===== src/rtl/instr_assembler_pkg.sv =====
// rtl/instr_assembler_pkg.sv - opcode constants, op-class and FSM state types
package instr_assembler_pkg;

  localparam logic [5:0] OP_RTYPE = 6'b000000;
  localparam logic [5:0] OP_BEQ   = 6'b000100;
  localparam logic [5:0] OP_BNE   = 6'b000101;
  localparam logic [5:0] OP_SW    = 6'b101011;
  localparam logic [5:0] OP_LW    = 6'b100011;
  localparam logic [5:0] OP_ADDI  = 6'b001000;
  localparam logic [5:0] OP_J     = 6'b000010;
  localparam logic [5:0] OP_LUI   = 6'b001111;

  typedef enum logic [2:0] {
    OPC_RTYPE = 3'd0,
    OPC_BEQ   = 3'd1,
    OPC_BNE   = 3'd2,
    OPC_SW    = 3'd3,
    OPC_LW    = 3'd4,
    OPC_ADDI  = 3'd5,
    OPC_J     = 3'd6,
    OPC_LUI   = 3'd7
  } op_class_e;

  typedef enum logic [1:0] {
    S_IDLE = 2'd0,
    S_LOAD = 2'd1,
    S_DONE = 2'd2,
    S_FULL = 2'd3
  } state_e;

endpackage


===== src/rtl/instr_assembler_field_pack.sv =====
// rtl/instr_assembler_field_pack.sv - combinational MIPS field packer with branch offset math
module instr_field_pack
  import instr_assembler_pkg::*;
#(
  parameter int AW = 8
) (
  input  op_class_e     op,
  input  logic [4:0]    rs,
  input  logic [4:0]    rt,
  input  logic [4:0]    rd,
  input  logic [4:0]    shamt,
  input  logic [5:0]    funct,
  input  logic [15:0]   imm,
  input  logic [AW-1:0] target,
  input  logic [AW-1:0] addr,
  output logic [31:0]   word
);

  // Offset is relative to the word after the branch, in AW+1-bit two's complement.
  logic [AW:0]  off_n;
  logic [15:0]  off16;

  assign off_n = {1'b0, target} - {1'b0, addr} - (AW+1)'(1);

  generate
    if (AW >= 15) begin : g_off_trunc
      assign off16 = off_n[15:0];
    end else begin : g_off_sext
      assign off16 = {{(15-AW){off_n[AW]}}, off_n};
    end
  endgenerate

  always_comb begin
    word = '0;
    case (op)
      OPC_RTYPE: word = {OP_RTYPE, rs, rt, rd, shamt, funct};
      OPC_BEQ:   word = {OP_BEQ, rs, rt, off16};
      OPC_BNE:   word = {OP_BNE, rs, rt, off16};
      OPC_SW:    word = {OP_SW, rs, rt, imm};
      OPC_LW:    word = {OP_LW, rs, rt, imm};
      OPC_ADDI:  word = {OP_ADDI, rs, rt, imm};
      OPC_J:     word = {OP_J, {(26-AW){1'b0}}, target};
      OPC_LUI:   word = {OP_LUI, 5'b00000, rt, imm};
      default:   word = '0;
    endcase
  end

endmodule


===== src/rtl/instr_assembler.sv =====
// rtl/instr_assembler.sv - load FSM, address counter and registered imem write port
module instr_assembler
  import instr_assembler_pkg::*;
#(
  parameter int IMEM_AW   = 8,
  parameter int BASE_ADDR = 0
) (
  input  logic               clk,
  input  logic               rst,
  input  logic               start,
  input  logic               in_valid,
  output logic               in_ready,
  input  logic [2:0]         in_op,
  input  logic [4:0]         in_rs,
  input  logic [4:0]         in_rt,
  input  logic [4:0]         in_rd,
  input  logic [4:0]         in_shamt,
  input  logic [5:0]         in_funct,
  input  logic [15:0]        in_imm,
  input  logic [IMEM_AW-1:0] in_target,
  input  logic               in_last,
  output logic               imem_we,
  output logic [IMEM_AW-1:0] imem_addr,
  output logic [31:0]        imem_wdata,
  output logic               busy,
  output logic               done,
  output logic               overflow
);

  localparam logic [IMEM_AW-1:0] BASE     = IMEM_AW'(BASE_ADDR);
  localparam logic [IMEM_AW-1:0] TOP_ADDR = '1;

  state_e             state;
  logic [IMEM_AW-1:0] addr;
  logic [31:0]        word;
  logic               accept;

  assign accept = in_valid && (state == S_LOAD);

  instr_field_pack #(.AW(IMEM_AW)) u_pack (
    .op     (op_class_e'(in_op)),
    .rs     (in_rs),
    .rt     (in_rt),
    .rd     (in_rd),
    .shamt  (in_shamt),
    .funct  (in_funct),
    .imm    (in_imm),
    .target (in_target),
    .addr   (addr),
    .word   (word)
  );

  always_ff @(posedge clk or posedge rst) begin
    if (rst) begin
      state      <= S_IDLE;
      addr       <= BASE;
      imem_we    <= 1'b0;
      imem_addr  <= '0;
      imem_wdata <= '0;
      in_ready   <= 1'b0;
      busy       <= 1'b0;
      done       <= 1'b0;
      overflow   <= 1'b0;
    end else begin
      imem_we <= accept;
      if (accept) begin
        imem_addr  <= addr;
        imem_wdata <= word;
      end
      // A word accepted alongside start lands at the old address; start governs what follows.
      if (start) begin
        state    <= S_LOAD;
        addr     <= BASE;
        in_ready <= 1'b1;
        busy     <= 1'b1;
        done     <= 1'b0;
        overflow <= 1'b0;
      end else if (accept) begin
        if (in_last) begin
          state    <= S_DONE;
          in_ready <= 1'b0;
          busy     <= 1'b0;
          done     <= 1'b1;
        end else if (addr == TOP_ADDR) begin
          state    <= S_FULL;
          in_ready <= 1'b0;
          busy     <= 1'b0;
          overflow <= 1'b1;
        end else begin
          addr <= addr + IMEM_AW'(1);
        end
      end
    end
  end

endmodule


===== config.mk =====
export PLATFORM = ihp-sg13g2
export DESIGN_NAME = instr_assembler
export DESIGN_NICKNAME = d
export VERILOG_FILES = /design/src/rtl/instr_assembler_pkg.sv /design/src/rtl/instr_assembler_field_pack.sv /design/src/rtl/instr_assembler.sv
export SDC_FILE = /design/constraint.sdc
export NUM_CORES = 1
export LEC_CHECK = 0
export BUFFER_PORTS_ARGS = -buffer_cell sg13g2_buf_4
export CAP_MARGIN = 5
export CORE_ASPECT_RATIO = 2
export CORE_MARGIN = 25
export CORE_UTILIZATION = 50
export CTS_BUF_LIST = sg13g2_buf_4 sg13g2_buf_8
export CTS_CLUSTER_DIAMETER = 200
export DETAILED_ROUTE_END_ITERATION = 10
export GPL_ROUTABILITY_DRIVEN = 1
export PLACE_DENSITY = 0.78
export REMOVE_ABC_BUFFERS = 1
export SYNTH_ARGS = -nofsm -noshare
export SYNTH_HDL_FRONTEND = slang
export SYNTH_SLANG_ARGS = --single-unit

===== constraint.sdc =====
create_clock -name clk -period 1.9 [get_ports clk]
set_input_delay 0.19 -clock clk [delete_from_list [all_inputs] [get_ports clk]]
set_output_delay 0.19 -clock clk [all_outputs]
set_load 0.05 [all_outputs]

==> results of run 1 <==
-- per-layer routing --
| layer | up-vias | part of all wire (%) |
|---|---|---|
| Metal1 | 1540 | - |
| Metal2 | 1332 | 55 |
| Metal3 | 113 | 38 |
| Metal4 | 0 | 6.3 |
| Metal5 | - | 0 |
-- cells by family (layout without fill, tap and decap cells) --
group | count (synthesis) | in the layout | share of synthesized area [%]
AO/OA/AOI/OAI | 101 | 101 | 18.8
buffers and inverters | 40 | 163 | 5.13
flip-flops | 53 | 53 | 47.7
other | 1 | 1 | 0.133
AND/OR/NAND/NOR | 140 | 140 | 21.6
XOR/XNOR | 15 | 15 | 4.00
multiplexers | 8 | 8 | 2.66
-- layout make-up --
class | count | area [sq um]
Tie cell | 1 | 7.26
Clock inverter | 3 | 16.3
Multi-Input combinational cell | 264 | 2570
Sequential cell | 53 | 2600
Fill cell | 544 | 3280
Timing Repair Buffer | 133 | 1700
Inverter | 18 | 99.8
Clock buffer | 9 | 212
-- per-stage QoR --
stage	cell area (sq um)	total power, uW	hold WS, ns	worst slack [ns]
2_1_floorplan	5270	2110	0.243	-0.626
3_3_place_gp	6970	2410	0.273	0.413
3_5_place_dp	6970	2420	0.279	0.369
4_1_cts	7200	3040	0.156	0.357
5_1_grt	7200	3120	0.149	0.180
6_report	7200	3020	0.166	0.375
-- worst paths after layout --
kind	to	slack, ns
worst min-delay path	state[1]	0.17
worst min register to register	imem_addr[6]	0.29
max in group asynchronous	imem_addr[6]	1.03
worst max-delay path	imem_wdata[14]	0.38
worst max register to register	imem_wdata[14]	0.38
min in group asynchronous	addr[1]	0.33
-- sequential cells by signal, indices dropped and copies added (netlist names) --
signal	flops
imem_wdata	31
addr	8
imem_addr	8
state	2
busy	1
done	1
imem_we	1
overflow	1
-- power breakdown --
part           total [uW]  switching [uW]  internal, uW
sequential           1710            43.9          1660
clock                 624             270           353
combinational         688             417           272
-- layout by cell type, fill, tap and decap left out, drive strengths merged, types with 2 or more instances in the layout --
master	synthesis	final
and2	12	12
nand2b	10	10
a21oi	21	21
nor4	7	7
a21o	5	5
xor2	4	4
a22oi	26	26
nor2	28	28
mux2	8	8
inv	18	21
nor2b	11	11
a221oi	7	7
xnor2	11	11
nor3	14	14
nand3b	2	2
buf	22	142
dfrbpq	53	53
o21ai	42	42
nand3	12	12
nand2	41	41
==> results list, run 1 <==
- Status: finished clean
* Largest net degree at the start of global routing: 9
- On the worst path, the slowest cell contributes a delay of 0.31 ns.
* CP required: slightly below 2 ns
- The critical path is of the flip-flop to flip-flop type.
- For this run, the share of the core covered by cells in the final layout is 68.7%.
* Die area: 0.0245 sq mm
- Max FO, Critical Path: 8
- The first global-routing pass estimated 20500 um of wire.
- Data arrives at the worst endpoint at between 1.5 and 2 ns.
* Global routing Metal3 resource utilization: around a tenth
- Clock latency on the worst-skew pair, taken at its later pin, is 0.18 ns.
- Number of register bits inferred by synthesis: 53
* Placeable core area: 0.0105 sq mm
- At the pin with the least slew margin, the transition time is 0.406 ns.
- In this run the most critical hold path is launched from start.
* Top-level port count: 103
- The critical path goes through buf_1, nand3b_1, nor2b_1, or3_1, a21oi_2, o21ai_1, nand3_1.
- Critical R2R Launch: addr[0]
- Setup repair after global routing missed its margin: no
- Buffers inserted to repair hold after CTS numbered 0.
- Across every metal layer, demand over resource in global routing totals just under 8%.
- Well Taps: 0
- Lkg Pwr: 0.250 uW
- The worst setup path is launched from a flip-flop.
- Dividing the detail-routed wire length by the instance count gives 28.1 um.
- Total buffers and inverters traversed by the critical path: 1
- Hold Fails Final Rpt: 0
- The initial antenna violation count came to 0.
- Detailed-route vias per instance: 6.21
* Sinks on the clock net: 53
- PD cells: between 400 and 500 mW/mm^2
* Number of warnings issued by yosys: 1
- First-pass detailed-route iteration total: 4
- In this run the vertical extent of the chip is 198 um.
- For this run, the top clock speed supported by timing is 656 MHz.
- Clock transition time at the flip-flop clock pins of the worst setup and hold paths: 0.03 ns
- The slowest stage of the critical path is the o21ai_1 cell.
* Number of gates on the worst path with buffers counted: 7
* Top-area cell type share of the netlist area: 47.7%
* Buffer depth of the longest clock path: 2
- Counting tap cells, the placed design contains a total of 469 instances.
* Reg2reg path depth: 7
* Metal3 WL: 5190 um
* Worst path top cell family by delay: simple AND/OR/NAND/NOR gates
- TritonCTS built the clock tree.
- Summing the sequential cell areas from Yosys gives 47.7% of the chip area.
* Final net count: 538
* Number of CTS-inserted buffers: 9
- Global routing consumed, on the Metal2 layer, 21.8% of the routing resources.
* Setup violation total in the final timing report: 0
* Count of mapped cells out of synthesis: 358
* Cell Area, Synth: between 0.005 and 0.006 sq mm
* Max-Cap Viols: 0
* Metal4 wire length: 852 um
* Width of the die: 124 um
- The worst pin sits at a relative slew slack of a little over four fifths.
- Sum of routed wire length over all layers: 13500 um
* Period utilisation layout: 80.2%
* Leading cell types by total area after synthesis: dfrbpq_1, o21ai_1, nand2_1, a22oi_1, nor2_1
- Cell chosen for the clock root: buf_8
- The number of max-fanout violations in the final report is 0.
* Crit. Startpoint: addr[0]
- Routability-driven placement finished with a final weighted congestion of 0.529.
- Number of gates given a new drive strength after cts: 0
- Post-synthesis cell type count: 29
- Adding up every negative setup slack in the final design gives 0 ns.
* Via count: about 3.0k
* Biggest area consumer among synthesized cells: dfrbpq_1
- Post-DP HPWL: 11700 um
- Total grt overflow: 0
* Nature of the critical path endpoint: flip-flop
- The finished layout holds between 400 and 500 standard cells, fillers aside.
- Vias in the first global route: 2829
* Leading register cell type out of synthesis: dfrbpq_1
* Global route hottest layer: Metal2
* Cell with the most instances after synthesis: dfrbpq_1
- Routed length on Metal2: 7490 um
- Skew final: 0.00321 ns
* Starting density of the core: 52.0%
- Number of diodes added for antenna fixing: 0
* VDD IR-drop max: 3.26 mV
- Mean area per synthesized cell: 15.2 sq um
- Of the cells placed in the final design, the portion with a size suffix greater than 1 is a little under a quarter.
- The number of max-slew violations in the final report is 0.
- Counting instances, the worst hold path has a depth of 2.
- DR iter-0 viols: 204
- Number of placement rows: 38
- Relative to the synthesized area, the layout overhead comes to 32.1%.
- The number of setup buffers added after CTS is 0.
* Buffers added on ports: 101
* Number of remaining DRC errors: 0
- In the global route stage, Metal4 resource usage came out at 0.698%.
- Min Tclk post-route: roughly 1.5 ns
- The H-tree was split into 3 levels.
- Leading post-synthesis cells by instance count: dfrbpq_1, o21ai_1, nand2_1
- The count of nets left with antenna violations once routing finished came out at 0.
- The min-delay analysis places its worst path in the category input port to flip-flop.
(Power assumes the default switching activity.)
==> inputs of run 2 (changes only) <==
clock period = 1.6 ns   (was 1.9 ns; I/O delays follow)
==> run 2 against run 1 <==
Hold slack got worse by 0.0094 ns; die area did not move; non-clock buffer count is 5 higher; fmax is 4.7% higher; total power grew 19%; largest cell class unchanged; count of clock-buffer cells in the layout is the same; combinational power rose by 20%; critical path depth unchanged; first-iteration DRC count grew 3.9%; sequential share of layout area down 0.23 points.
==> results list, run 2 (same netlist as run 1, synthesis figures left out) <==
* Number of remaining DRC errors: 0
- Clock transition time at the flip-flop clock pins of the worst setup and hold paths: 0.03 ns
- Global-route wire length before repair: 21000 um
- Crit. Startpoint: addr[0]
- Leading cell type in the layout, fill and taps excluded: buf_4
* Skew final: 0.00316 ns
- Die area: 0.0245 sq mm
- For this design the static power due to leakage is 0.250 uW.
* Placeable core area: 0.0105 sq mm
- Largest register FFs: 31
- Across the VDD grid, the largest voltage drop is ~4.7 mV.
- Post-DP HPWL: 11500 um
- The top cell types in the final layout, fill and taps aside, are buf_4, dfrbpq_1, o21ai_1, nand2_1, buf_1.
* Number of fill cells: 534
- Class of the most critical setup path: flip-flop to flip-flop
* Number of diodes added for antenna fixing: 0
* Total grt overflow: 0
- Via count: 3066
* Well Taps: 0
- Final slew viol count: 0
- CTS built an H-tree with a depth of 3.
- The run finished with clean final reports.
- The largest registers in the layout are imem_wdata (31), addr (8), imem_addr (8).
- CP Capture Point: imem_wdata[9]
- FF-to-FF End: imem_wdata[9]
* Buffers added on ports: 101
- Type of the tightest min-delay check: input port to flip-flop
* CP required: about 1.7 ns
- Most flop-heavy register: imem_wdata
- PD cells: 496 mW/mm^2
* Width of the die: 124 um
- RD Place Congestion: 0.544
* FF-to-FF setup slack: approximately 0.14 ns
- Traced cell by cell, the critical path runs through nand2b_1, a221oi_1, or3_1, a21oi_2, o21ai_1, buf_1, nand3_1.
* Critical-path top delay cell: a221oi_1
- Sum of routed wire length over all layers: 13700 um
- Reg2reg path depth: 7
* Starting density of the core: 52.0%
- Data arrives at the worst endpoint at 1.50 ns.
- OpenSTA, run right after detailed placement, puts the worst setup slack at 0.150 ns.
* Area of the multi-input gates: 0.00257 sq mm
- TritonCTS built the clock tree.
- Detailed-route vias per instance: 6.31
* Number of CTS-inserted buffers: 9
- Based on the critical path, the design can be clocked at up to 687 MHz.
- Residual antenna-violating net count after detailed routing: 0
- Combined global-route utilization of all metal layers: about 7.9%
- Setup repair after global routing missed its margin: no
* Nature of the critical path endpoint: flip-flop
* Number of placement rows: 38
- Final instance area: roughly 0.0072 sq mm
* Combined flip-flop and latch cell area: about 0.0026 sq mm
- Headroom to the max-slew limit came out at 82.0%.
- Die Ht: 198 um
- Once the clock tree was built, the resizer swapped 0 gates to a different size.
- Setup violations remaining at the end of the flow were counted as 0.
* Drt wl/cell: 28.3 um
* Worst Max-Slew Pin Slew: 0.452 ns
* Post-CTS Setup Inserts: 0
- Sinks on the clock net: 53
- The root buffer cell chosen for the clock tree is buf_8.
* Total placed instance area: 0.00701 sq mm
- Vias in the first global route: approximately 3k
- In this run the critical register-to-register path is launched from addr[0].
* Max-Cap Viols: 0
- Relative to the synthesized area, the layout overhead comes to 32.9%.
- The initial antenna violation count came to 0.
* DR iter-0 viols: between 200 and 250
- No sink is reached through more buffers than the 2 on the longest clock path.
* Largest net degree at the start of global routing: 9
- Max FO, Critical Path: 8
* Final net count: 543
* Pins over their fanout limit: 0
- During I/O placement, the number of pins put on the boundary was 103.
- The worst setup path is launched from a flip-flop.
- For this run, the slowest stage of the critical path takes 0.31 ns.
* Worst hold slack after final layout: roughly 0.16 ns
- Once routing completed, OpenROAD measured the worst setup slack at 0.143 ns.
- The post-route netlist has between 20% and 30% of its cells at a drive strength greater than 1.
* First-pass detailed-route iteration total: 4
- Min Tclk post-route: around 1.5 ns
* Period utilisation layout: 91.0%
- The later pin in the worst-skew pair is clocked with a latency of between 0.15 and 0.2 ns.
- The total count of hold-check failures in the final report came to 0.
==> run 2: cell count changes in the layout (fill, tap and decap cells not counted) <==
cell | previous run | this run
buf_1 | 31 | 34
buf_2 | 1 | 2
buf_4 | 101 | 102
==> run 2: worst max-delay path: cells and delay by family, from the launching register on <==
kind            cells  cell delay, ns
buf+inv             1            0.17
flops               1            0.21
compound gates      3            0.52
simple gates        3            0.43
==> run 2: metrics by stage <==
step | setup TNS [ns] | power [uW] | util [%] | cells
2_1_floorplan | -26.21 | 2500 | - | 336
3_3_place_gp | 0 | 2860 | 66.9 | 474
3_5_place_dp | 0 | 2880 | 66.9 | 474
4_1_cts | 0 | 3620 | 69.1 | 486
5_1_grt | 0 | 3730 | 69.1 | 486
6_report | 0 | 3590 | 69.1 | 486
==> run 2: worst min-delay path by stage <==
stage	end	cells after the start	start	slack, ns
floorplan	done	1	start	0.21
global placement	imem_wdata[23]	2	imem_wdata[23]	0.27
detailed placement	imem_wdata[25]	2	imem_wdata[25]	0.28
CTS	imem_wdata[22]	3	in_rs[1]	0.14
global route	busy	2	start	0.14
finish	imem_wdata[22]	3	in_rs[1]	0.16
==> run 2: repair_timing <==
action | CTS | global route
endpoints found under the setup margin | 0 | 1
endpoints found under the hold margin | 0 | 0
hold buffers | 0 | 0
==> run 2: where the power goes <==
part | switching (uW) | internal, uW | total (uW)
combinational | 500 | 326 | 826
clock | 318 | 419 | 737
sequential | 52.0 | 1980 | 2030
==> run 2: layout make-up <==
type / count / share of cell area (%)
clock buffer: 9 / 2.93
clock inverter: 3 / 0.225
inverter: 18 / 1.38
multi-input combinational: 264 / 35.4
sequential: 53 / 35.8
tie: 1 / 0.100
timing repair buffer: 138 / 24.1
==> run 2: routing by layer <==
layer,global-route usage (%),vias to the layer above,wire [um]
Metal5,0,-,0
Metal2,21.4,1392,7400
Metal4,0.321,0,886
Metal1,-,1544,-
Metal3,11.0,130,5460
==> inputs of run 3 (changes only) <==
CELL_PAD_IN_SITES_DETAIL_PLACEMENT = 1   (was default)
CELL_PAD_IN_SITES_GLOBAL_PLACEMENT = 2   (was default)
CORE_MARGIN = default   (was 25)
CORE_UTILIZATION = 33   (was 50)
PLACE_DENSITY = default   (was 0.78)
PLACE_DENSITY_LB_ADDON = 0.1   (was default)
==> run 3 against run 2 <==
Cell count is 0.41% higher; total power is 0.76% higher; clock power is 3% higher; routed wire length is 9.0% higher; largest power group unchanged.
==> results list, run 3 (same netlist as run 1, synthesis figures left out) <==
- Regs by FF count: imem_wdata (31), addr (8), imem_addr (8)
- Metal4 wire length: about 150 um
- Combined global-route utilization of all metal layers: ~7.7%
* Die Ht: 217 um
* Number of antenna violations at the first check in global routing: 0
- Buffers added on ports: 101
- Drt wl/cell: 30.7 um
- Min Tclk post-route: 1.47 ns
* Worst min-delay path startpoint: in_rs[3]
* Arrival time of the worst setup path: roughly 1.5 ns
* Starting density of the core: about 34%
- Across all layers, the routed design uses 2892 vias.
* Fin util: 45.2%
- Most flop-heavy register: imem_wdata
- Leaving out fill and tap cells, the most frequent cells in the layout are buf_4, dfrbpq_1, o21ai_1, nand2_1, buf_1.
- Leaving out fill and tap cells, the most frequent cell in the layout is buf_4.
* Number of CTS-inserted buffers: 9
- After clock tree synthesis, the clock-pin slew on the worst setup and hold paths is around 0.030 ns.
- In this run the deepest clock path goes through 2 buffers.
- Sinks on the clock net: 53
- STA puts the critical path data required time at 1.66 ns.
* Upper clock frequency limit: around 700 MHz
- Max FO, Critical Path: 6
* Lkg Pwr: about 0.55 uW
- Total grt overflow: 0
- The routed design has between 10000 and 15000 um of wire.
* Residual antenna-violating net count after detailed routing: 0
- The number of max-fanout violations in the final report came to 0.
- STA classifies the critical path endpoint as a flip-flop.
* TritonCTS clock tree: built
- The worst setup path is of the flip-flop to flip-flop kind.
* Metal3 WL: 5600 um
- Top-level port count: between 100 and 150
* Number of gates given a new drive strength after cts: 0
- Largest net degree at the start of global routing: 9
* Max-Cap Viols: 0
- From synthesis to final layout, the design area changed by 33.1%.
* Global-route wire length before repair: 22800 um
- Status: finished clean
* Post-DP HPWL: 12700 um
- Setup violation total in the final timing report: 0
* Area of the multi-input gates: 0.00257 sq mm
* Post-CTS Setup Inserts: 0
- Hold-fix buffer count after cts: 0
- The register with the most flip-flops in the layout has 31 of them.
- Width of the die: 126 um
* PD cells: 499 mW/mm^2
- In this run, placement finished with an instance count of ~480.
- Element type at the critical path start: flip-flop
- Worst Max-Slew Pin Slew: 0.460 ns
* Number of remaining DRC errors: 0
- In the final layout, the share of cells above drive strength 1 is between 20% and 30%.
* Combined flip-flop and latch cell area: 0.00260 sq mm
* Type of the tightest min-delay check: input port to flip-flop
- The layout has 1144 filler cells.
* Placeable core area: about 0.016 sq mm
- Period utilisation layout: 91.8%
- The H-tree was split into 3 levels.
* Non-filler instance count after layout: 488
* Cell occurring most often along the worst timing path: nand3_1
* Critical R2R Launch: addr[0]
- DR iter-0 viols: 147
- First-pass detailed-route iteration total: 4
- Longest individual stage delay on the worst path: 0.38 ns
- Hold Fails Final Rpt: 0
- Vias in the first global route: 3090
* Final net count: 545
- For this design, the slowest cell found on the critical path is nor4_1.
- VDD sags by at most 4.42 mV.
- The most critical setup path has its startpoint at addr[0].
* Detailed-route vias per instance: 5.93
- Die area: around 0.027 sq mm
- The cell sitting at the root of the clock tree is a buf_8.
- Final slew viol count: 0
* Skew final: 0.00930 ns
- Number of diodes added for antenna fixing: 0
- At the end of routability-driven placement, the weighted congestion stood at 0.500.
* Well Taps: 0
* Headroom to the max-slew limit: 81.7%
* Insertion delay to the later sink of the worst-skew pair: between 0.15 and 0.2 ns
- Final instance area: about 0.0073 sq mm
- Number of placement rows: 47
* Setup repair after global routing missed its margin: no
* Routed length on Metal2: between 9000 and 10000 um
- Ordered list of cells on the worst path: buf_1, nand3_1, nor3_1, nor4_1, nand3_1, xor2_1, nor2_1
- Total placed instance area: 0.00703 sq mm
## run 3: layout make-up
class,count,share of cell area [%]
flip-flops and latches,53,35.8
inverters,18,1.38
multi-input cells,264,35.4
tie cells,1,0.100
clock buffers,9,2.93
clock inverters,3,0.225
repair buffers,140,24.2
## run 3: worst paths after layout
check / slack (ns) / cells after the start / endpoint
setup / recovery: 0.13 / 7 / addr[2]
hold / removal: 0.15 / 3 / imem_wdata[24]
setup reg to reg: 0.13 / 7 / addr[2]
hold reg to reg: 0.28 / 2 / imem_wdata[24]
max in group asynchronous: 0.85 / 4 / imem_wdata[2]
min in group asynchronous: 0.29 / 2 / imem_wdata[16]
## run 3: metrics by stage
step / total power, uW / hold slack, ns / TNS [ns] / setup WS [ns]
after floorplan: 2500 / 0.213 / -26.21 / -0.925
after global placement: 2880 / 0.275 / 0 / 0.187
after detailed placement: 2890 / 0.279 / 0 / 0.146
after CTS: 3660 / 0.135 / 0 / 0.128
after global routing: 3770 / 0.131 / 0 / 0.0130
final: 3620 / 0.150 / 0 / 0.131
## run 3: layer usage
| metal | track usage (%) | share of wire, % |
|---|---|---|
| Metal5 | 0 | 0.14 |
| Metal4 | 0 | 1.0 |
| Metal3 | 10.1 | 37 |
| Metal2 | 22.1 | 61 |
## run 3: critical path: cells and delay by family (launching register included)
kind          cells  cell delay, ns
buf+inv           1            0.13
simple gates      5            0.88
flops             1            0.22
xor+xnor          1            0.13
## run 3: report_power, final
group	internal (uW)	total, uW	switching [uW]
Combinational	326	829	503
Clock	420	757	337
Sequential	1980	2030	56.9
